The PDK used here is ASAP7 with modified .lib files: the timing, capacitance and power values were changed, while the .lef, .gds and wire RC files are unchanged. All results below are for the modified .lib, and differ from what the original PDK gives.

File: config.mk
export PLATFORM = asap7
export DESIGN_NAME = mem_access_ctrl
export DESIGN_NICKNAME = d
export VERILOG_FILES = /design/src/rtl/mem_ctrl_pkg.sv /design/src/rtl/lane_align.sv /design/src/rtl/mem_access_ctrl.sv
export SDC_FILE = /design/constraint.sdc
export NUM_CORES = 1
export LEC_CHECK = 0
export BC_NLDM_LIB_FILES = /design/modified/asap7sc7p5t_AO_RVT_FF_nldm_211120.lib /design/modified/asap7sc7p5t_INVBUF_RVT_FF_nldm_220122.lib /design/modified/asap7sc7p5t_OA_RVT_FF_nldm_211120.lib /design/modified/asap7sc7p5t_SIMPLE_RVT_FF_nldm_211120.lib /design/modified/asap7sc7p5t_SEQ_RVT_FF_nldm_220123.lib
export BUFFER_PORTS_ARGS = -buffer_cell BUFx2_ASAP7_75t_R
export CORE_ASPECT_RATIO = 1.1
export CORE_MARGIN = 1.5
export CORE_UTILIZATION = 45
export CORNER = BC
export DETAILED_ROUTE_END_ITERATION = 8
export GPL_TIMING_DRIVEN = 0
export MAX_ROUTING_LAYER = M5
export PLACE_DENSITY = 0.73
export SETUP_SLACK_MARGIN = 20.0
export SLEW_MARGIN = 30
export SYNTH_ARGS = -nofsm -noshare
export SYNTH_HDL_FRONTEND = slang
export SYNTH_SLANG_ARGS = --single-unit
File: constraint.sdc
# times in ps, capacitances in fF
create_clock -name clk -period 170 [get_ports clk]
set_clock_uncertainty 20 [all_clocks]
set_input_delay 25.5 -clock clk [delete_from_list [all_inputs] [get_ports clk]]
set_output_delay 25.5 -clock clk [all_outputs]
set_load 2 [all_outputs]
File: src/rtl/mem_ctrl_pkg.sv
// Shared state encoding, RV32I funct3 codes and fault rule for the data-memory controller.
package mem_ctrl_pkg;

  typedef logic [2:0] state_t;

  localparam state_t ST_IDLE  = 3'd0;
  localparam state_t ST_LOAD  = 3'd1;
  localparam state_t ST_READ  = 3'd2;
  localparam state_t ST_WRITE = 3'd3;
  localparam state_t ST_RESP  = 3'd4;

  localparam logic [2:0] F3_B  = 3'd0;
  localparam logic [2:0] F3_H  = 3'd1;
  localparam logic [2:0] F3_W  = 3'd2;
  localparam logic [2:0] F3_BU = 3'd4;
  localparam logic [2:0] F3_HU = 3'd5;

  // Rejects bad width codes, misaligned halfwords/words and addresses past the end of memory.
  function automatic logic access_fault(input logic we, input logic [2:0] f3,
                                        input logic [31:0] addr, input logic [31:0] limit);
    logic bad_code, misalign;
    bad_code = we ? (f3 > F3_W) : (f3 == 3'd3 || f3 == 3'd6 || f3 == 3'd7);
    misalign = ((f3 == F3_H || f3 == F3_HU) && addr[0]) ||
               ((f3 == F3_W) && (addr[1:0] != 2'b00));
    return bad_code || misalign || (addr >= limit);
  endfunction

endpackage

File: src/rtl/lane_align.sv
// Byte/halfword lane handling: extract and extend load data, merge store data into a word.
module lane_align
  import mem_ctrl_pkg::*;
(
  input  logic [2:0]  funct3,
  input  logic [1:0]  byte_off,
  input  logic [31:0] rd_word,
  input  logic [31:0] merge_word,
  input  logic [31:0] wdata,
  output logic [31:0] load_data,
  output logic [31:0] store_word
);

  logic [7:0]  sel_b;
  logic [15:0] sel_h;

  // Pick the addressed lane out of the read word and extend it to 32 bits.
  always_comb begin
    sel_b = rd_word[{byte_off, 3'b000} +: 8];
    sel_h = byte_off[1] ? rd_word[31:16] : rd_word[15:0];
    case (funct3)
      F3_B:    load_data = {{24{sel_b[7]}}, sel_b};
      F3_BU:   load_data = {24'h0, sel_b};
      F3_H:    load_data = {{16{sel_h[15]}}, sel_h};
      F3_HU:   load_data = {16'h0, sel_h};
      default: load_data = rd_word;
    endcase
  end

  // Overlay right-aligned store data onto the previously read word (read-modify-write).
  always_comb begin
    store_word = merge_word;
    case (funct3)
      F3_B: store_word[{byte_off, 3'b000} +: 8] = wdata[7:0];
      F3_H: begin
        if (byte_off[1]) store_word[31:16] = wdata[15:0];
        else             store_word[15:0]  = wdata[15:0];
      end
      default: store_word = wdata;
    endcase
  end

endmodule

File: src/rtl/mem_access_ctrl.sv
// Load/store controller between a core and a word-wide, async-read data memory.
// Sub-word stores are done as read-modify-write; every access ends in a one-cycle response.
module mem_access_ctrl
  import mem_ctrl_pkg::*;
#(
  parameter int ADDR_WORDS = 128
) (
  input  logic        clk,
  input  logic        rst_n,
  input  logic        req_valid,
  output logic        req_ready,
  input  logic        req_we,
  input  logic [2:0]  req_funct3,
  input  logic [31:0] req_addr,
  input  logic [31:0] req_wdata,
  output logic        rsp_valid,
  output logic [31:0] rsp_rdata,
  output logic        rsp_fault,
  output logic        mem_we,
  output logic [31:0] mem_a,
  output logic [31:0] mem_wd,
  input  logic [31:0] mem_rd
);

  localparam logic [31:0] ADDR_LIMIT = 32'(4 * ADDR_WORDS);

  state_t      state_q, state_d;
  logic        we_q, we_d;
  logic [2:0]  f3_q, f3_d;
  logic [31:0] addr_q, addr_d;
  logic [31:0] wdata_q, wdata_d;
  logic [31:0] merge_q, merge_d;
  logic [31:0] rdata_q, rdata_d;
  logic        fault_q, fault_d;
  logic        req_fault;
  logic [31:0] load_data, store_word;

  lane_align u_lane (
    .funct3     (f3_q),
    .byte_off   (addr_q[1:0]),
    .rd_word    (mem_rd),
    .merge_word (merge_q),
    .wdata      (wdata_q),
    .load_data  (load_data),
    .store_word (store_word)
  );

  assign req_fault = access_fault(req_we, req_funct3, req_addr, ADDR_LIMIT);

  // Next-state and capture logic for the access sequence.
  always_comb begin
    state_d = state_q;
    we_d    = we_q;
    f3_d    = f3_q;
    addr_d  = addr_q;
    wdata_d = wdata_q;
    merge_d = merge_q;
    rdata_d = rdata_q;
    fault_d = fault_q;
    case (state_q)
      ST_IDLE: begin
        if (req_valid) begin
          we_d    = req_we;
          f3_d    = req_funct3;
          addr_d  = req_addr;
          wdata_d = req_wdata;
          fault_d = req_fault;
          rdata_d = 32'h0;  // stores and faults answer with zero data
          if (req_fault)              state_d = ST_RESP;
          else if (!req_we)           state_d = ST_LOAD;
          else if (req_funct3 == F3_W) state_d = ST_WRITE;
          else                        state_d = ST_READ;
        end
      end
      ST_LOAD: begin
        rdata_d = load_data;
        state_d = ST_RESP;
      end
      ST_READ: begin
        merge_d = mem_rd;
        state_d = ST_WRITE;
      end
      ST_WRITE: state_d = ST_RESP;
      default:  state_d = ST_IDLE;
    endcase
  end

  // State and capture registers; reset drops any access in flight.
  always_ff @(posedge clk) begin
    if (!rst_n) begin
      state_q <= ST_IDLE;
      we_q    <= 1'b0;
      f3_q    <= 3'd0;
      addr_q  <= 32'h0;
      wdata_q <= 32'h0;
      merge_q <= 32'h0;
      rdata_q <= 32'h0;
      fault_q <= 1'b0;
    end else begin
      state_q <= state_d;
      we_q    <= we_d;
      f3_q    <= f3_d;
      addr_q  <= addr_d;
      wdata_q <= wdata_d;
      merge_q <= merge_d;
      rdata_q <= rdata_d;
      fault_q <= fault_d;
    end
  end

  assign req_ready = (state_q == ST_IDLE);
  assign rsp_valid = (state_q == ST_RESP);
  assign rsp_rdata = rdata_q;
  assign rsp_fault = fault_q & rsp_valid;
  // rst_n gating keeps the memory from committing on an edge where reset is sampled.
  assign mem_we    = (state_q == ST_WRITE) & rst_n;
  assign mem_a     = {addr_q[31:2], 2'b00};
  assign mem_wd    = store_word;

endmodule

File: asap7_excerpts/config.mk
# Some lines of asap7/config.mk
# The design's config.mk overrides what is set with ?=.
export DONT_USE_CELLS          = *x1p*_ASAP7* *xp*_ASAP7*
export DONT_USE_CELLS          += SDF* ICG*
export IO_PLACER_H             ?= M4
export IO_PLACER_V             ?= M5
export MIN_ROUTING_LAYER       ?= M2
export MIN_CLK_ROUTING_LAYER   ?= M4
export MAX_ROUTING_LAYER       ?= M7
File: asap7_excerpts/tech.lef
# Some lines of asap7/lef/asap7_tech_1x_201209.lef
LAYER M1
  TYPE ROUTING ;
  DIRECTION VERTICAL ;
  PITCH 0.036 ;
  WIDTH 0.018 ;
END M1
LAYER M2
  TYPE ROUTING ;
  DIRECTION HORIZONTAL ;
  WIDTH 0.018 ;
  PITCH 0.045 0.036 ;
END M2
LAYER M3
  TYPE ROUTING ;
  DIRECTION VERTICAL ;
  PITCH 0.036 ;
  WIDTH 0.018 ;
END M3
LAYER M4
  TYPE ROUTING ;
  DIRECTION HORIZONTAL ;
  PITCH 0.048 ;
  WIDTH 0.024 ;
END M4
LAYER M5
  TYPE ROUTING ;
  DIRECTION VERTICAL ;
  PITCH 0.048 ;
  WIDTH 0.024 ;
END M5
LAYER M6
  TYPE ROUTING ;
  DIRECTION HORIZONTAL ;
  PITCH 0.064 ;
  WIDTH 0.032 ;
END M6
LAYER M7
  TYPE ROUTING ;
  DIRECTION VERTICAL ;
  PITCH 0.064 ;
  WIDTH 0.032 ;
  TYPE ROUTING ;
  DIRECTION VERTICAL ;
END M7
# Some lines of asap7/lef/asap7sc7p5t_28_R_1x_220121a.lef
SITE asap7sc7p5t
  CLASS CORE ;
  SIZE 0.054 BY 0.270 ;
END asap7sc7p5t
File: asap7_excerpts/setRC.tcl
# Some lines of asap7/setRC.tcl
# kohm/um and fF/um, for estimates until the routed wires are extracted.
set_layer_rc -layer M2 -resistance 4.62311E-02 -capacitance 1.84542E-01
set_layer_rc -layer M3 -resistance 3.63251E-02 -capacitance 1.53955E-01
set_layer_rc -layer M4 -resistance 2.03083E-02 -capacitance 1.89434E-01
set_layer_rc -layer M5 -resistance 1.93005E-02 -capacitance 1.71593E-01
set_layer_rc -layer M6 -resistance 1.18619E-02 -capacitance 1.76146E-01
set_layer_rc -layer M7 -resistance 1.25311E-02 -capacitance 1.47030E-01
set_wire_rc -signal -resistance 3.23151E-02 -capacitance 1.73323E-01
set_wire_rc -clock -resistance 5.13971E-02 -capacitance 1.44549E-01
File: asap7_excerpts/modified/cells.lib
/* modified .lib: these are not the original PDK's values */
/* An excerpt, not the whole library; the values are the modified ones that the flow read. Cells:
   for some kinds of gate, the type with the most total area after synthesis of the first run. Some
   cells of the worst setup path after synthesis of the first run are included. Delay tables are
   given for some arcs of that path, cut to the rows and columns near its slews and loads. Of an
   arc's conditions, only those that set its delay on the path are kept. Further tables are
   examples, with their first few index points only. Units and nominal conditions, the same in each
   file, are given once. Other cells, attributes and tables are omitted. */
/* /design/modified/asap7sc7p5t_AO_RVT_FF_nldm_211120.lib (modified) */
library (asap7sc7p5t_AO_RVT_FF_nldm_211120) {
  delay_model : table_lookup;
  capacitive_load_unit (1,ff);
  leakage_power_unit : "1pW";
  time_unit : "1ps";
  voltage_unit : "1V";
  nom_voltage : 0.77;
  lu_table_template (delay_template_7x7_x1) {
    variable_1 : input_net_transition;
    variable_2 : total_output_net_capacitance;
  }
  power_lut_template (power_template_7x7_x1) {
    variable_1 : input_transition_time;
    variable_2 : total_output_net_capacitance;
  }
  cell (AO21x1_ASAP7_75t_R) {
    area : 0.08748;
    leakage_power () {
      value : 96.7778;
    }
    pin (Y) {
      direction : output;
      function : "(A1 * A2) + (B)";
      timing () {
        related_pin : "A1";
        timing_sense : positive_unate;
        timing_type : combinational;
        cell_rise (delay_template_7x7_x1) {
          index_1 ("5, 10, 20");
          index_2 ("0.72, 1.44");
          values ( \
            "11.6902, 13.8468", \
            "12.5226, 14.6827", \
            "13.9008, 16.1004" \
          );
        }
      }
      internal_power () {
        related_pin : "B";
        when : "(!A1 * !A2)";
        rise_power (power_template_7x7_x1) {
          index_1 ("5, 10, 20");
          index_2 ("0.72, 1.44");
          values ( \
            "0.169406, 0.177375", \
            "0.161272, 0.167829", \
            "0.156509, 0.162453" \
          );
        }
      }
    }
    pin (A1) {
      direction : input;
      capacitance : 0.589008;
      rise_capacitance : 0.589008;
      fall_capacitance : 0.581017;
    }
    pin (A2) {
      direction : input;
      capacitance : 0.602464;
      rise_capacitance : 0.602464;
      fall_capacitance : 0.602301;
    }
    pin (B) {
      direction : input;
      capacitance : 0.60274;
      rise_capacitance : 0.595477;
      fall_capacitance : 0.60274;
    }
  }
}
/* /design/modified/asap7sc7p5t_INVBUF_RVT_FF_nldm_220122.lib (modified) */
library (asap7sc7p5t_INVBUF_RVT_FF_nldm_211120) {
  lu_table_template (delay_template_7x7_x1) {
    variable_1 : input_net_transition;
    variable_2 : total_output_net_capacitance;
  }
  cell (BUFx2_ASAP7_75t_R) {
    area : 0.0729;
    leakage_power () {
      value : 98.2858;
    }
    pin (Y) {
      direction : output;
      function : "A";
    }
    pin (A) {
      direction : input;
      capacitance : 0.82517;
      rise_capacitance : 0.82517;
      fall_capacitance : 0.82469;
    }
  }
  cell (BUFx3_ASAP7_75t_R) {
    area : 0.08748;
    pin (Y) {
      direction : output;
      function : "A";
      timing () {
        related_pin : "A";
        timing_sense : positive_unate;
        timing_type : combinational;
        cell_rise (delay_template_7x7_x1) {
          index_1 ("5, 10");
          index_2 ("2.88, 5.76, 11.52");
          values ( \
            "11.0147, 13.4199, 17.8311", \
            "12.2654, 14.6615, 19.0663" \
          );
        }
      }
    }
    pin (A) {
      direction : input;
      capacitance : 0.991724;
      rise_capacitance : 0.991513;
      fall_capacitance : 0.991724;
    }
  }
  cell (BUFx6f_ASAP7_75t_R) {
    area : 0.1458;
    pin (Y) {
      direction : output;
      function : "A";
      timing () {
        related_pin : "A";
        timing_sense : positive_unate;
        timing_type : combinational;
        cell_rise (delay_template_7x7_x1) {
          index_1 ("10, 20, 40");
          index_2 ("5.76, 11.52");
          values ( \
            "11.9896, 14.4066", \
            "14.1101, 16.5375", \
            "17.0326, 19.5209" \
          );
        }
      }
    }
    pin (A) {
      direction : input;
      capacitance : 1.90642;
      rise_capacitance : 1.90642;
      fall_capacitance : 1.90136;
    }
  }
  cell (INVx1_ASAP7_75t_R) {
    area : 0.04374;
    leakage_power () {
      value : 40.4441;
    }
    pin (Y) {
      direction : output;
      function : "!A";
      timing () {
        related_pin : "A";
        timing_sense : negative_unate;
        timing_type : combinational;
        cell_rise (delay_template_7x7_x1) {
          index_1 ("5, 10, 20");
          index_2 ("0.72, 1.44");
          values ( \
            "4.94214, 6.82132", \
            "6.34855, 8.42151", \
            "8.33889, 11.0924" \
          );
        }
      }
    }
    pin (A) {
      direction : input;
      capacitance : 0.875156;
      rise_capacitance : 0.875108;
      fall_capacitance : 0.875156;
    }
  }
}
/* /design/modified/asap7sc7p5t_OA_RVT_FF_nldm_211120.lib (modified) */
library (asap7sc7p5t_OA_RVT_FF_nldm_211120) {
  lu_table_template (delay_template_7x7_x1) {
    variable_1 : input_net_transition;
    variable_2 : total_output_net_capacitance;
  }
  power_lut_template (power_template_7x7_x1) {
    variable_1 : input_transition_time;
    variable_2 : total_output_net_capacitance;
  }
  cell (OA211x2_ASAP7_75t_R) {
    area : 0.11664;
    leakage_power () {
      value : 137.338;
    }
    pin (Y) {
      direction : output;
      function : "(A1 * B * C) + (A2 * B * C)";
      internal_power () {
        related_pin : "C";
        when : "(!A1 * A2 * B)";
        rise_power (power_template_7x7_x1) {
          index_1 ("5, 10, 20");
          index_2 ("1.44, 2.88, 5.76");
          values ( \
            "0.258802, 0.265568, 0.275981", \
            "0.256402, 0.262939, 0.273442", \
            "0.253423, 0.258945, 0.262166" \
          );
        }
      }
    }
    pin (A1) {
      direction : input;
      capacitance : 0.643988;
      rise_capacitance : 0.6386;
      fall_capacitance : 0.643988;
    }
    pin (A2) {
      direction : input;
      capacitance : 0.678799;
      rise_capacitance : 0.67838;
      fall_capacitance : 0.678799;
    }
    pin (B) {
      direction : input;
      capacitance : 0.52005;
      rise_capacitance : 0.52005;
      fall_capacitance : 0.512046;
    }
    pin (C) {
      direction : input;
      capacitance : 0.532241;
      rise_capacitance : 0.532241;
      fall_capacitance : 0.522579;
    }
  }
  cell (OAI21x1_ASAP7_75t_R) {
    area : 0.11664;
    pin (Y) {
      direction : output;
      function : "(!A1 * !A2) + (!B)";
      timing () {
        related_pin : "B";
        timing_sense : negative_unate;
        timing_type : combinational;
        when : "(!A1 * A2)";
        cell_fall (delay_template_7x7_x1) {
          index_1 ("10, 20");
          index_2 ("1.44, 2.88, 5.76");
          values ( \
            "8.24318, 10.822, 15.9842", \
            "10.3302, 13.4054, 18.6447" \
          );
        }
      }
    }
    pin (A1) {
      direction : input;
      capacitance : 1.47466;
      rise_capacitance : 1.47466;
      fall_capacitance : 1.45765;
    }
    pin (A2) {
      direction : input;
      capacitance : 1.28391;
      rise_capacitance : 1.28236;
      fall_capacitance : 1.28391;
    }
    pin (B) {
      direction : input;
      capacitance : 1.64088;
      rise_capacitance : 1.64014;
      fall_capacitance : 1.64088;
    }
  }
}
/* /design/modified/asap7sc7p5t_SIMPLE_RVT_FF_nldm_211120.lib (modified) */
library (asap7sc7p5t_SIMPLE_RVT_FF_nldm_250407) {
  lu_table_template (delay_template_7x7) {
    variable_1 : input_net_transition;
    variable_2 : total_output_net_capacitance;
  }
  cell (AND2x2_ASAP7_75t_R) {
    area : 0.08748;
    cell_leakage_power : 83.1644;
    leakage_power () {
      value : 83.1644;
    }
    pin (Y) {
      direction : output;
      function : "(A * B)";
      timing () {
        related_pin : "A";
        timing_sense : positive_unate;
        timing_type : combinational;
        cell_rise (delay_template_7x7) {
          index_1 ("5, 10");
          index_2 ("1.44, 2.88, 5.76");
          values ( \
            "11.1414, 13.0492, 16.3401", \
            "11.8851, 13.791, 17.0776" \
          );
        }
      }
    }
    pin (A) {
      direction : input;
      capacitance : 0.627735;
      rise_capacitance : 0.627735;
      fall_capacitance : 0.615202;
    }
    pin (B) {
      direction : input;
      capacitance : 0.640482;
      rise_capacitance : 0.639514;
      fall_capacitance : 0.640482;
    }
  }
  cell (NAND2x1_ASAP7_75t_R) {
    area : 0.08748;
    cell_leakage_power : 70.8321;
    leakage_power () {
      value : 70.8321;
    }
    pin (Y) {
      direction : output;
      function : "(!A) + (!B)";
    }
    pin (A) {
      direction : input;
      capacitance : 1.18688;
      rise_capacitance : 1.18688;
      fall_capacitance : 1.14984;
    }
    pin (B) {
      direction : input;
      capacitance : 1.1886;
      rise_capacitance : 1.18683;
      fall_capacitance : 1.1886;
    }
  }
  cell (NAND2x2_ASAP7_75t_R) {
    area : 0.1458;
    pin (Y) {
      direction : output;
      function : "(!A) + (!B)";
      timing () {
        related_pin : "B";
        timing_sense : negative_unate;
        timing_type : combinational;
        cell_rise (delay_template_7x7) {
          index_1 ("20, 40");
          index_2 ("5.76, 11.52");
          values ( \
            "13.7602, 19.9317", \
            "18.1292, 25.3626" \
          );
        }
      }
    }
    pin (A) {
      direction : input;
      capacitance : 2.309;
      rise_capacitance : 2.309;
      fall_capacitance : 2.23981;
    }
    pin (B) {
      direction : input;
      capacitance : 2.44394;
      rise_capacitance : 2.43975;
      fall_capacitance : 2.44394;
    }
  }
  cell (NOR2x1_ASAP7_75t_R) {
    area : 0.08748;
    cell_leakage_power : 58.2586;
    leakage_power () {
      value : 58.2586;
    }
    pin (Y) {
      direction : output;
      function : "(!A * !B)";
      timing () {
        related_pin : "B";
        timing_sense : negative_unate;
        timing_type : combinational;
        cell_fall (delay_template_7x7) {
          index_1 ("10, 20");
          index_2 ("2.88, 5.76, 11.52");
          values ( \
            "9.93757, 15.3101, 25.8979", \
            "12.3321, 17.7839, 28.4097" \
          );
        }
      }
    }
    pin (A) {
      direction : input;
      capacitance : 1.22017;
      rise_capacitance : 1.17908;
      fall_capacitance : 1.22017;
    }
    pin (B) {
      direction : input;
      capacitance : 1.23669;
      rise_capacitance : 1.23669;
      fall_capacitance : 1.2345;
    }
  }
  cell (OR3x1_ASAP7_75t_R) {
    area : 0.08748;
    cell_leakage_power : 61.1576;
    leakage_power () {
      value : 61.1576;
    }
    pin (Y) {
      direction : output;
      function : "(A) + (B) + (C)";
      timing () {
        related_pin : "A";
        timing_sense : positive_unate;
        timing_type : combinational;
        cell_rise (delay_template_7x7) {
          index_1 ("5, 10");
          index_2 ("0.72, 1.44");
          values ( \
            "7.08973, 8.56693", \
            "8.08846, 9.56753" \
          );
        }
      }
    }
    pin (A) {
      direction : input;
      capacitance : 0.666769;
      rise_capacitance : 0.666769;
      fall_capacitance : 0.665516;
    }
    pin (B) {
      direction : input;
      capacitance : 0.625451;
      rise_capacitance : 0.613489;
      fall_capacitance : 0.625451;
    }
    pin (C) {
      direction : input;
      capacitance : 0.659193;
      rise_capacitance : 0.645826;
      fall_capacitance : 0.659193;
    }
  }
  cell (TIELOx1_ASAP7_75t_R) {
    area : 0.04374;
    cell_leakage_power : 1.78769;
    leakage_power () {
      value : 1.78769;
    }
    pin (L) {
      direction : output;
      function : "0";
    }
  }
}
/* /design/modified/asap7sc7p5t_SEQ_RVT_FF_nldm_220123.lib (modified) */
library (asap7sc7p5t_SEQ_RVT_FF_nldm_220123) {
  lu_table_template (delay_template_7x7) {
    variable_1 : input_net_transition;
    variable_2 : total_output_net_capacitance;
  }
  power_lut_template (passive_power_template_7x1) {
    variable_1 : input_transition_time;
  }
  cell (DFFHQNx1_ASAP7_75t_R) {
    area : 0.2916;
    leakage_power () {
      value : 140.149;
    }
    pin (QN) {
      direction : output;
      function : "IQN";
      timing () {
        related_pin : "CLK";
        timing_sense : non_unate;
        timing_type : rising_edge;
        cell_rise (delay_template_7x7) {
          index_1 ("5, 10, 20");
          index_2 ("5.76, 11.52, 23.04");
          values ( \
            "44.9351, 58.8188, 85.2723", \
            "46.2921, 60.1872, 86.6307", \
            "48.5363, 62.4188, 88.8705" \
          );
        }
      }
    }
    pin (CLK) {
      direction : input;
      capacitance : 0.694273;
      rise_capacitance : 0.688207;
      fall_capacitance : 0.694273;
      internal_power () {
        when : "(!D * !QN)";
        fall_power (passive_power_template_7x1) {
          index_1 ("5, 10, 20");
          values ( \
            "0.656944, 0.651641, 0.646922" \
          );
        }
      }
    }
    pin (D) {
      direction : input;
      capacitance : 0.826395;
      rise_capacitance : 0.826395;
      fall_capacitance : 0.82361;
    }
    ff (IQN,IQNN) {
      clocked_on : "CLK";
      next_state : "!D";
    }
  }
}
The following results are with the modified .lib, not the original.
# == Word level (Yosys, flattened, before mapping) ==
# Index checks and enable logic that the tools add are counted.
# op_classes
addsub,1
order_cmp,2
eq_ne,14
shifts,3
n_mux,14
bitwise_logic,2
reduce_logical,15
# ops
operator,n
$pmux W32 S2,2
$pmux W32 S4,1
$mux W16,3
$bwmux W32,1
$ge A32 B10 Y1 const B,1
$mux W32,1
$shift A8 B7 Y32 const A,1
$shiftx A32 B6 Y8,1
$shiftx A8 B7 Y32,1
$eq A3 B3 Y1 const B,6
$eq A3 B2 Y1 const B,4
$eq A3 B1 Y1 const B,3
$pmux W3 S3,1
$neg A5 Y7,1
$logic_not A3 Y1,2
$logic_or A1 B1 Y1,6
$mux W3,2
$reduce_and A2 Y1,2
$reduce_bool A2 Y1,2
$gt A3 B2 Y1 const B,1
$and A1 B1 Y1,2
$logic_and A1 B1 Y1,2
$mux W1,2
$mux W2,1
other kinds (2),2
# totals
regBits,135
in_bits,103
out_inout_bits,100
wordCells,58

# == Depth between registers and ports, before layout ==
# Gate-level depths: netlist of the first run.
# logic_depth
word_depth,9
mapped_depth,7

# == Hierarchy ==
# A second synthesis of the first run with hierarchy kept.
# hier_totals
hier_cells,896
area_unflattened_um2,105.865
# by_module_without_submodules
mod,n_inst,cells_per_inst,area_per_inst_um2,seq_area_each_um2
mem_access_ctrl,1,692,84.622,39.366
lane_align,1,204,21.243,0.000

# == Worst setup path before layout of the first run ==
# Ideal clock, no wire load.
# synth_path
path_kind,register to output
from,reg addr_q[1]
to,out mem_wd[26]
arrival_ps,152.4
path_slack_ps,-27.9
stages_incl_launch_ff,7
n_path_buf,2
path_cell_list,DFFHQNx1 -> BUFx6f -> BUFx3 -> NOR2x1 -> NAND2x2 -> OA222x2 -> OAI21x1
# synth_via
elab_chain_cells,4
word_cells_on_any_way,6
cone_classes,add/sub (1); shift (2); mux (3)
# synth_lines
item,line,rtl
from (decl),mem_access_ctrl.sv:30,"logic [31:0] addr_q, addr_d;"
from (signal assigned),mem_access_ctrl.sv:103,addr_q <= addr_d;
$neg A5 Y7,lane_align.sv:34,"F3_B: store_word[{byte_off, 3'b000} +: 8] = wdata[7:0];"
$shiftx A8 B7 Y32 / $shift A8 B7 Y32 (equally long branches),lane_align.sv:34,
$bwmux W32,lane_align.sv:34,
$pmux W32 S2 *,lane_align.sv:33,case (funct3)
to (decl),mem_access_ctrl.sv:21,"output logic [31:0] mem_wd,"
# Mark *: on every way between the ends. The rest lies on a longest branch, timed or not.

# == Worst setup path in the final report of the first run ==
# layout_path
from,reg addr_q[1]
to,out mem_wd[3]
# Same word-level chain as after synthesis.

# == Use of the excerpt's cells after synthesis of the first run ==
# synth_cell_usage
cell,n,total_area_um2
DFFHQNx1,135,39.366
OA211x2,108,12.597
AO21x1,73,6.386
BUFx2,86,6.269
INVx1,122,5.336
NAND2x1,60,5.249
OAI21x1,16,1.866
AND2x2,21,1.837
OR3x1,21,1.837
NOR2x1,18,1.575
BUFx3,6,0.525
BUFx6f,2,0.292
NAND2x2,1,0.146
TIELOx1,1,0.044
types not in the excerpt (18),147,18.079
all cells,817,101.404

# == Worst setup path after synthesis of the first run, arc by arc ==
# Ideal clock, no wire load.
# synth_launch
path_kind,register to output
launch_clock_arrival_ps,0.0
# synth_path_arcs
cell,pins,edge_in_out,in_slew_ps,load_fF,arc_delay_ps,out_arrival_ps
DFFHQNx1,CLK -> QN,rise -> rise,0.0,6.45,45.2,45.2
BUFx6f,A -> Y,rise -> rise,39.9,7.04,17.6,62.8
BUFx3,A -> Y,rise -> rise,9.4,7.43,15.8,78.6
NOR2x1,B -> Y,rise -> fall,14.9,6.85,18.5,97.1
NAND2x2,B -> Y,fall -> rise,30.0,8.41,19.0,116.2
OA222x2,A2 -> Y,rise -> rise,25.2,1.64,26.9,143.1
OAI21x1,B -> Y,rise -> fall,10.5,2.00,9.4,152.4
# synth_path_end
arrival_ps,152.4
required_ps,124.5
path_slack_ps,-27.9

The following results are with the modified .lib, not the original.
==> summary.md, run 1 <==
The flow ran to the end, but the final reports show violations. The checks that failed: setup timing. DRC violation count after routing: 0.

The run gives 101 sq um as the combined area of all synthesized cells. After the first detailed-routing iteration, the DRC count stood at 340. The startpoint-to-endpoint class of the critical path was reg -> out. The predominant post-synthesis flop cell was DFFHQNx1_ASAP7_75t_R. The first-pass iteration count of the detailed router was 4; the fraction of power consumed by the clock network was 39.1%.

The final-report hold violation count was 0. In the final routing, the length of wire on M2 measures 1330 um. The initial utilization of the core area, before any placement, comes to 46.2%.

A synthesized cell averages 0.124 sq um. Setup repair after global routing could not meet its margin everywhere. Kind of path behind the tightest hold check: in -> reg. Among the stages of the critical path, the cell type that occurs most often is BUFx6f_ASAP7_75t_R. The worst register-to-register path begins at addr_q[1].

The HPWL after detailed placement is 2300 um. After synthesis, the largest area contributor takes up 38.8% of total cell area. The type of origin of the critical path is a flop.

Critical register-to-register path endpoint: rsp_rdata[29]. The final non-filler cell area is 176 sq um, and the count of nets after finishing is 1,650. The number of different library cells in the post-synthesis netlist came out at 32. In the post-synthesis netlist, the cell with the most instances is DFFHQNx1_ASAP7_75t_R. STA puts the critical path data arrival time at 212 ps. Overall die height: 18.7 um. The tree is rooted in a BUFx4_ASAP7_75t_R. The number of levels in the clock H-tree is 4, and the proportion of synthesized flip-flops having asynchronous set or reset is 0%.

Dividing the detail-routed wire length by the instance count gives 2.53 um. The number of storage elements in the synthesis netlist was 135; the area overhead of the layout relative to synthesis was 73.5%. The register-to-register setup slack was -28 ps; the transition at the pin with the smallest max-transition slack was 51.9 ps.

The final global-route overflow total is 0. The finished layout holds 1,674 standard cells, fillers aside. Maximum number of buffers from clock root to sink: 2. The post-route netlist has 71.4% of its cells at a drive strength greater than 1. The number of cells on the worst reg-to-reg path is 7. After detailed placement, the design holds a cell count of 1,132.

The routed design uses 473 um of M4 wire. The worst hold path was traced through 6 stages. Remaining number of nets flagged by the antenna check after routing: 0. The startpoint identified for the worst hold timing path is req_wdata[23]. For the first-pass GRT wire length, the log shows 5300 um.

The run gives 1 as the count of synthesis-stage warnings from yosys. The number of pins exceeding their max-slew limit in the final report is 0. The routed design could run at a clock period as short as 258 ps.

The tool flagged a number of max-cap violations equal to 0. On the critical path, the stage with the largest delay is an instance of DFFHQNx2_ASAP7_75t_R. The tree built by TritonCTS fans out to 135 sinks.

Post-route worst setup slack: -87.8 ps. The number of instances in the synthesized netlist is 817, and the number of port buffers is 200. STA classifies the critical path endpoint as an output port. The sum of M3 wire segment lengths after detailed routing was 2230 um; the count of boundary I/O pins was 203. The clock slew seen by the registers of the worst setup and hold paths was 16 ps. The routed layout has 11.8k vias. In this run, the combinational gates consume 30.6% of the power. After synthesis, the most frequently instantiated cells are DFFHQNx1_ASAP7_75t_R, INVx1_ASAP7_75t_R, OA211x2_ASAP7_75t_R. Net switching is 34.8% of the power. The placed cell area came out at 124 sq um. The total area inside the core boundary comes to 219 sq um. Routability-driven placement finished with a final weighted congestion of 0.697. The run gives 9,743 as the via count of the first global-routing pass.

Along the worst path, the maximum fanout reaches 6. For the reported net switching power, the log shows 1350 uW. The largest single stage delay on the critical path is 47 ps. Cells fill 80.2% of the core in the end. The internal portion of the total power is 2520 uW. Of the synthesized area, sequential elements account for 38.8%. The leakage power of the design came out at 0.139 uW.

The achievable frequency was 3880 MHz. The tools report the sum of internal, switching and leakage power as 3870 uW. The die covers 324 sq um. For the proportion of power drawn by flip-flops and latches, the log shows 30.3%.

The path with the worst hold slack has its endpoint at wdata_q[23]. The via density per instance is 7.05. For this run, the total global-route usage over all layers was measured as 16.9%. Entering global routing, the biggest net connects 17 pins. Clock latency on the worst-skew pair, taken at its later pin, is 59 ps.

In this run the power density over the cells is 22,000 mW/mm^2. After detailed routing, the total wire length is 4230 um. Across the VDD grid, the largest voltage drop is 11.3 mV.

The die width is 17.3 um, and the row count is 57. STA puts the critical path data required time at 125 ps. For the setup-violating endpoint count in the final report, the log shows 195. The synthesized design spends more area on one cell type than any other, namely DFFHQNx1_ASAP7_75t_R. TritonCTS built the clock tree.

Dividing the final minimum period by the clock period gives 152%. TritonCTS created 17 clock buffers. Yosys attributes the largest share of cell area to DFFHQNx1_ASAP7_75t_R, OA211x2_ASAP7_75t_R, AO21x1_ASAP7_75t_R, BUFx2_ASAP7_75t_R, OA21x2_ASAP7_75t_R. Worst max-slew margin expressed relative to the limit: 83.8%.

The critical path goes through BUFx6f > BUFx6f > OA21x2 > BUFx6f > BUFx3 > OR3x1 > OAI21x1 > BUFx3. For the number of diodes added for antenna fixing, the log shows 0.
registers in the layout (all words and copies together), names as in the netlist:
signal,count
state_q,3
fault_q,1
f3_q,3
merge_q,32
rsp_rdata,32
wdata_q,32
addr_q,32
layout by cell type, fill, tap and decap left out, drive strengths merged, types with 18 or more instances in the layout:
master and n:
NAND2 61, OA21 54, DFFHQN 135, OA211 108
AO21 73, INV 132, AO22 18, AND2 22
OR3 21, NOR2 18, BUF 825
worst max-delay path: cells and delay by family, from the launching register on:
family	cells	cell delay [ps]
AO/OA/AOI/OAI	2	19
buffers and inverters	5	67
flip-flops	1	47
AND/OR/NAND/NOR	1	16
worst max path at each step:
stage / start / end / slack [ps] / depth (start not counted)
global route: addr_q[1] / mem_wd[3] / -93 / 8
finish: addr_q[1] / mem_wd[3] / -88 / 8
floorplan: f3_q[2] / mem_wd[12] / -13 / 6
global placement: f3_q[0] / mem_wd[23] / -37 / 7
CTS: addr_q[1] / mem_wd[12] / -86 / 7
detailed placement: f3_q[0] / mem_wd[23] / -37 / 7
power by group through the flow:
stage / logic, uW / registers [uW] / clock network [uW]
global placement: 755 / 1200 / 0
global route: 1210 / 1170 / 1540
floorplan: 567 / 1200 / 0
finish: 1180 / 1170 / 1510
detailed placement: 757 / 1200 / 0
CTS: 1010 / 1170 / 1500
cell families after synthesis:
| logic type | after synthesis | synth area share (%) |
|---|---|---|
| AO/OA/AOI/OAI | 315 | 35.6 |
| buffers and inverters | 221 | 12.7 |
| AND/OR/NAND/NOR | 145 | 12.8 |
| flip-flops | 135 | 38.8 |
| other | 1 | 0.0431 |
stage by stage:
stage	worst slack [ps]	setup TNS (ps)	hold slack (ps)
finish	-87.8	-4978	0.504
global route	-92.8	-5559	0.0141
CTS	-86.4	-3713	-21.3
detailed placement	-36.7	-1632	12.2
global placement	-36.7	-1636	12.0
floorplan	-12.7	-340	11.2
what timing repair did:
item	CTS	global route
setup endpoints to repair	230	230
hold buffers	251	150
pin swaps	39	59
hold endpoints to repair	134	82
resized for setup	200	54
cloned	15	1
setup buffers	71	22
layer usage:
metal  vias up  share of wire (%)  GRT usage (%)
M1        4285                  -              -
M2        6207                 31           27.1
M3        1106                 53           28.1
M4         201                 11           3.48
M5           0                4.8           4.24
M6           0                  0              -
M7           -                  0              -
layout make-up:
type | instances | area [sq um]
plain buffers | 97 | 10.7
inverters | 124 | 5.69
well taps | 114 | 3.32
multi-input cells | 460 | 51.9
flip-flops and latches | 135 | 39.4
clock inverters | 14 | 2.80
clock buffers | 18 | 3.60
fillers | 817 | 43.5
tie cells | 2 | 0.0875
repair buffers | 710 | 58.4
(Power assumes the default switching activity.)
==> inputs of run 2 (changes only) <==
--- a/config.mk
+++ b/config.mk
@@ -14,9 +14,9 @@
 export DETAILED_ROUTE_END_ITERATION = 8
 export GPL_TIMING_DRIVEN = 0
 export MAX_ROUTING_LAYER = M5
-export PLACE_DENSITY = 0.73
+export PLACE_DENSITY_LB_ADDON = 0.12
 export SETUP_SLACK_MARGIN = 20.0
-export SLEW_MARGIN = 30
+export SLEW_MARGIN = 5
 export SYNTH_ARGS = -nofsm -noshare
 export SYNTH_HDL_FRONTEND = slang
 export SYNTH_SLANG_ARGS = --single-unit
The following results are with the modified .lib, not the original.
==> summary.md, run 2 (same netlist as run 1, synthesis figures left out) <==
The run finished, with violations left. The checks that failed: hold timing, setup timing. The worst setup path is launched from a flop. The run gives 324 sq um as the overall die area.

The worst max-slew margin expressed relative to the limit was 83.7%. The die width was 17.3 um. The number of buffers created by CTS is 17. After detailed routing, the average wire length per cell comes to 2.37 um. After routing the design area is 174 sq um. The kind of path behind the tightest hold check was in -> reg.

The floorplan step defined a core boundary enclosing 219 sq um. The critical-path maximum fanout came out at 8. The post-layout minimum cycle time works out to 256 ps.

The tools report the maximum number of buffers from clock root to sink as 2. For the maximum resistive drop on vdd, the log shows 12.6 mV. Setup violations remaining at the end of the flow were counted as 187.

Summing all multi-input logic gate instances after layout gives 51.6 sq um. TritonCTS built the clock tree. Summed over all failing endpoints, the final setup total negative slack is -4582 ps.

The run gives 9,741 as the via count of the first global-routing pass. The H-tree generated during clock tree synthesis spans 4 levels. The final estimated routing congestion in global placement was 0.651; the clock slew seen by the registers of the worst setup and hold paths was 13 ps. Setup repair after global routing could not meet its margin everywhere. The fraction of final layout cells with drive strength greater than 1 works out to 71.2%. Across the run, the number of max-cap violations was 0. Pre-CTS setup slack: -38.0 ps. The power per standard cell area is 22,100 mW/mm^2.

At the pin with the least slew margin, the transition time is 52.3 ps. After floorplanning, the core was divided into 57 placement rows. In the final routing, the length of wire on M2 measures 1270 um.

The sum of M3 wire segment lengths after detailed routing was 2050 um; the post-route fraction of the period consumed by the critical path was 151%. Entering global routing, the biggest net connects 17 pins. The worst setup path is of the reg -> out kind. Cell at the root of the clock tree: BUFx4_ASAP7_75t_R. The endpoint class of the critical path is an output port. The final-report hold violation count was 1. The run gives -0.354 ps as the final hold slack.

Using the TritonRoute via totals, the vias-per-cell ratio works out to 6.83. The number of pins exceeding their max-slew limit in the final report is 0, and the number of sinks driven by the clock tree is 135. At the end of the flow, the number of nets in the layout was 1,641. The top cell types in the final layout, fill and taps aside, are BUFx2_ASAP7_75t_R, BUFx3_ASAP7_75t_R, DFFHQNx1_ASAP7_75t_R. The first global-routing pass estimated 5140 um of wire.

First-pass iteration count of the detailed router: 4. For the effective utilization at floorplan, the log shows 46.2%. For the count of boundary I/O pins, the log shows 203.

Post-route worst setup slack: -86.4 ps. The most common cell after layout, fill and taps aside is BUFx2_ASAP7_75t_R. The logs give 16.3% for the total track usage and 894 for the final-layout fill cell count. The run gives 0 as the number of diodes added for antenna fixing. The arrival time at the worst endpoint was 211 ps; the area taken by flip-flops and latches was 39.4 sq um. The final route contains 11.4k vias.

The area overhead of the layout relative to synthesis works out to 71.5%. The tools report the insertion delay of the later-clocked pin in the worst-skew pair as 59 ps. For the final wirelength, the log shows 3940 um. The remaining number of nets flagged by the antenna check after routing is 0, and the placed cell area is 124 sq um. The data required time of the critical path is 125 ps.

For the final global-route overflow total, the log shows 0. The overall die height was 18.7 um. The number of port buffers was 200; the initial detailed-routing violation count was 269. Once detailed placement completed, the half-perimeter wirelength came to 2310 um. After detailed routing, the number of remaining DRC violations is 0. For this design the static power due to leakage is 0.136 uW. For this run, the top clock speed supported by timing is 3900 MHz. The final cell utilization of the core is 79.3%.

In the detailed route, the total length drawn on M4 is 431 um.
## run 2: cell count changes in the layout (fill, tap and decap cells not counted), sizes merged
cell / delta
INV: -2
BUF: -6
CKINVDC: -1
## run 2: final timing paths
| path | cells after the start | startpoint | to | slack, ps |
|---|---|---|---|---|
| setup / recovery | 7 | addr_q[1] | mem_wd[15] | -86 |
| hold / removal | 5 | mem_rd[7] | merge_q[7] | -0.4 |
| setup reg to reg | 7 | addr_q[1] | rsp_rdata[30] | -26 |
| hold reg to reg | 2 | rsp_rdata[28] | rsp_rdata[28] | 21 |
## run 2: timing repair
item,CTS,global route
setup buffers,68,14
endpoints found under the hold margin,134,83
endpoints found under the setup margin,230,230
hold buffers,251,154
resized for setup,171,55
pin swaps,34,35
gates cloned,13,1
## run 2: final cells by class
cell class                 count  share of cell area, %
inverter                     124                   3.27
sequential                   135                   22.7
tap                          114                   1.91
clock buffer                  21                   2.31
buffer                        97                   6.13
timing repair buffer         701                   32.7
tie                            2                 0.0503
clock inverter                11                   1.31
multi-input combinational    460                   29.7
## run 2: where the power goes
part	internal [uW]	switching [uW]	total (uW)	leakage, uW
sequential	1130	40.4	1170	0.0206
combinational	661	488	1150	0.110
clock	766	758	1520	0.00559
total	2560	1290	3840	0.136
## run 2: metal layers
layer / GRT usage (%) / part of all wire, %
M6: - / 0
M5: 4.12 / 4.7
M2: 26.7 / 32
M3: 26.4 / 52
M7: - / 0
M4: 3.44 / 11
## run 2: worst max-delay path, cell delays in order (launching register included)
cell and delay (ps):
DFFHQNx2_ASAP7_75t_R 47, BUFx6f_ASAP7_75t_R 16, BUFx12f_ASAP7_75t_R 11, AND2x4_ASAP7_75t_R 13, OA21x2_ASAP7_75t_R 20, OA222x2_ASAP7_75t_R 24, INVx2_ASAP7_75t_R 6, BUFx3_ASAP7_75t_R 11
## run 2: metrics by stage
step                cells  total power [uW]  hold WS, ps
global route         1665              3910       -0.383
finish               1665              3840       -0.354
CTS                  1496              3690        -19.9
floorplan             818              1760         11.2
detailed placement   1132              1960         12.1
global placement     1132              1960         11.9
==> inputs of run 3 (changes only) <==
--- a/config.mk
+++ b/config.mk
@@ -19,4 +19,6 @@
 export SLEW_MARGIN = 5
 export SYNTH_ARGS = -nofsm -noshare
 export SYNTH_HDL_FRONTEND = slang
+export SYNTH_HIERARCHICAL = 1
+export SYNTH_MINIMUM_KEEP_SIZE = 0
 export SYNTH_SLANG_ARGS = --single-unit
The following results are with the modified .lib, not the original.
==> summary.md, run 3 <==
The proportion of synthesized flip-flops having asynchronous set or reset is 0%. For this design the ratio of total power to cell area is 23,000 mW/mm^2. In the routed design, unresolved DRC markers number 0. In this run the count of I/O pins placed on the die edge is 203.

The cell at the root of the clock tree is BUFx4_ASAP7_75t_R. Wires add up to 4000 um. For this run, global-route usage on M2 was measured as 27.4%.

The die width was 17.6 um. The share of total power dissipated in combinational logic is 31.8%. At the pin with the least slew margin, the transition time is 52.2 ps.

Following the worst setup path forward leads to its endpoint at mem_wd[10]. The startpoint-to-endpoint class of the critical path is reg -> out. The startpoint identified for the worst register-to-register timing path is addr_q[1]. Of the total synthesized cell area, the portion taken by XOR and XNOR cells is 0%. The wire length per cell is 2.35 um.

Among all flip-flop cells after synthesis, the most frequent one is DFFHQNx1_ASAP7_75t_R. The final hold slack was 2.14 ps. For this run, global-route usage on M4 was measured as 3.81%.

Internal power comes to 2690 uW. Setup violations remaining at the end of the flow were counted as 185. In the final layout, the multi-input gates occupy 52.5 sq um. The number of instances in the synthesized netlist came out at 896. In this run the standard cell core region covers 232 sq um. The post-layout minimum cycle time works out to 262 ps. TritonCTS built the clock tree. After synthesis, the cell types taking the most area are DFFHQNx1_ASAP7_75t_R, OA211x2_ASAP7_75t_R, AO21x1_ASAP7_75t_R, BUFx2_ASAP7_75t_R, AND3x1_ASAP7_75t_R.

In the final layout, flip-flops and latches occupy 39.4 sq um. CTS built an H-tree with a depth of 4. For the initial detailed-routing violation count, the log shows 300. Detailed routing inserted a total of 11.8k vias. The logs give 1,121 for the final-layout fill cell count and 38.6% for the fraction of power consumed by the clock network. Along the worst hold path, the cell count comes to 6. STA classifies the critical path startpoint as a flop.

In this run, flip-flops and latches consume 29.6% of the power. The fraction of synthesized cell area taken by the top area cell type is 37.2%, and the total of max-cap violations is 0. For this run, the register share of the synthesized area comes to 37.2%. The switching fraction of total power was 31.3%; the number of diodes added for antenna fixing was 0.

The tools report the final-report hold violation count as 0. The final global-route overflow total came out at 0. Post-route fraction of the period consumed by the critical path: 154%. The post-route worst setup slack is -91.7 ps, and the critical-path maximum fanout is 6. Synthesis instantiated 27 different standard cells from the library. Clock tree synthesis found a total of 135 sinks. The arrival time at the worst endpoint was 216 ps. The largest net degree at the start of global routing was 17. Setup repair after global routing could not meet its margin everywhere. The pre-CTS setup slack was -42.9 ps; the remaining number of nets flagged by the antenna check after routing was 0. The adder-cell share of the synthesized area came out at 0%.

The longest clock path from root to sink contains 2 buffers. The synthesized netlist devotes 36.3% of its cell area to compound gates. The most frequently used cell type in the post-synthesis netlist was INVx1_ASAP7_75t_R. After legalization and detailed placement, the total HPWL measured 2440 um. Counting the buffers created by CTS gives 17.

After synthesis, the mean cell area works out to 0.118 sq um. The register-to-register setup slack is -62 ps. The first global-routing pass estimated 5350 um of wire. The run finished, with violations left. The reported net switching power was 1220 uW. At the later pin of the worst-skew pair, clock insertion delay measures 59 ps.

Cells with a size suffix above 1 make up 65.0% of the layout. The area overhead of the layout relative to synthesis is 60.7%. Once the floorplan was initialized, standard cells occupied 45.6% of the core. The combined area of all synthesized cells was 106 sq um; the overall die area was 336 sq um.

Overall die height: 19.1 um. The number of pins exceeding their max-slew limit in the final report was 0. The most common cell after layout, fill and taps aside is BUFx2_ASAP7_75t_R.

Startpoint of the most critical setup path: addr_q[1]. Number of port buffers: 199. Summing the areas of all and, or, nand and nor instances in the mapped netlist gives 12.6% of the synthesized area. In this run the core area contains 59 standard-cell rows. Yosys printed 33 warnings.

The worst register-to-register path ends at rsp_rdata[18]. Of all cell types, the one taking the most synthesized area is DFFHQNx1_ASAP7_75t_R. For the maximum resistive drop on vdd, the log shows 8.63 mV. The tools report the via count of the first global-routing pass as 9,936. The worst setup path is captured at an output port. After global routing, the most crowded layer is M2. Global routing used 16.5% of the available tracks. Summing internal, switching and leakage power gives 3910 uW.

The via density per instance was 6.93. For the data required time of the critical path, the log shows 125 ps. Synthesis inferred 135 register bits. At the end of routability-driven placement, the weighted congestion stood at 0.659.

The largest family of logic cells by synthesized area was compound AO/OA/AOI/OAI gates. The analysis attributes to cell leakage a power of 0.129 uW. The run gives 1,669 as the count of nets after finishing.

Clock-pin slew was measured on the worst setup and hold paths at 14 ps. The path class of the tightest hold or removal check is in -> reg. For the worst max-slew margin expressed relative to the limit, the log shows 83.7%. Leaving out fill and tap cells, the most frequent cells in the layout are BUFx2_ASAP7_75t_R, AO21x1_ASAP7_75t_R, INVx1_ASAP7_75t_R, DFFHQNx1_ASAP7_75t_R, BUFx3_ASAP7_75t_R.

In the synthesized netlist, the cells that appear most often are INVx1_ASAP7_75t_R, AO21x1_ASAP7_75t_R, DFFHQNx1_ASAP7_75t_R. The pre-antenna-repair detailed-routing pass consisted of 4 iterations. The checks that failed: setup timing. The global-route M3 utilization came out at 26.6%.

The achievable frequency is 3820 MHz. Measured in cells, the most critical reg-to-reg path has a length of 12.
-- run 3: changes by cell type after synthesis, moves of 19 or more --
cell | before | now
AO221x1_ASAP7_75t_R | 1 | 33
INVx1_ASAP7_75t_R | 122 | 142
OA21x2_ASAP7_75t_R | 54 | 34
AND3x1_ASAP7_75t_R | 8 | 76
NAND2x1_ASAP7_75t_R | 60 | 6
OR3x1_ASAP7_75t_R | 21 | 2
AND2x2_ASAP7_75t_R | 21 | 41
AO21x1_ASAP7_75t_R | 73 | 140
-- run 3: layout make-up --
class                   count  area share, %
clock inverters             8          0.437
tie cells                   2         0.0514
plain buffers             112           6.62
flip-flops and latches    135           23.1
clock buffers              24           2.67
inverters                 143           3.77
repair buffers            650           30.4
multi-input cells         505           30.8
well taps                 118           2.02
-- run 3: power groups by stage --
| stage | sequential, uW | combinational (uW) | clock [uW] |
|---|---|---|---|
| floorplan | 1190 | 626 | 0 |
| global placement | 1190 | 834 | 0 |
| detailed placement | 1190 | 835 | 0 |
| CTS | 1160 | 1080 | 1510 |
| global route | 1160 | 1280 | 1540 |
| finish | 1160 | 1250 | 1510 |
-- run 3: timing repair --
action,4_1_cts,5_1_grt
hold buffers,258,143
gates cloned,12,5
setup endpoints to repair,229,233
pin swaps,21,31
gates resized for setup,168,81
endpoints found under the hold margin,135,72
setup buffers,21,12
-- run 3: metrics by stage --
stage          util, %  instances  instance area (sq um)  setup TNS [ps]
5_1_grt           73.3       1697                    170           -6398
2_1_floorplan        -        897                    108            -869
6_report          73.3       1697                    170           -5632
3_5_place_dp      54.1       1214                    126           -1955
3_3_place_gp      54.1       1214                    126           -1896
4_1_cts           67.2       1537                    156           -4516
-- run 3: routing by layer --
metal  up-vias  wire length (um)
M3        1019              2060
M4         182               489
M2        6092              1270
M6           0                 0
M1        4461                 -
M5           0               174
M7           -                 0
-- run 3: worst max-delay path, cell delays in order (launching register included) --
cell and delay, ps:
DFFHQNx1_ASAP7_75t_R 34, INVx2_ASAP7_75t_R 10, BUFx6f_ASAP7_75t_R 14, INVx5_ASAP7_75t_R 9, BUFx6f_ASAP7_75t_R 13, AO21x1_ASAP7_75t_R 14, OA211x2_ASAP7_75t_R 22, AO221x1_ASAP7_75t_R 24
BUFx2_ASAP7_75t_R 14
-- run 3: cells by family (layout without fill, tap and decap cells) --
kind of cell / after synthesis / in the layout
simple gates: 149 / 149
compound gates: 356 / 356
other cells: 1 / 2
flops: 135 / 135
buf+inv: 255 / 937
-- run 3: worst min path at each step --
stage	startpoint	endpoint	slack, ps
after CTS	req_addr[8]	addr_q[8]	-18
after detailed placement	req_addr[5]	addr_q[5]	25
final	req_wdata[27]	wdata_q[27]	2
after floorplan	req_addr[0]	addr_q[0]	16
after global routing	mem_rd[25]	merge_q[25]	0.1
after global placement	req_addr[4]	addr_q[4]	25
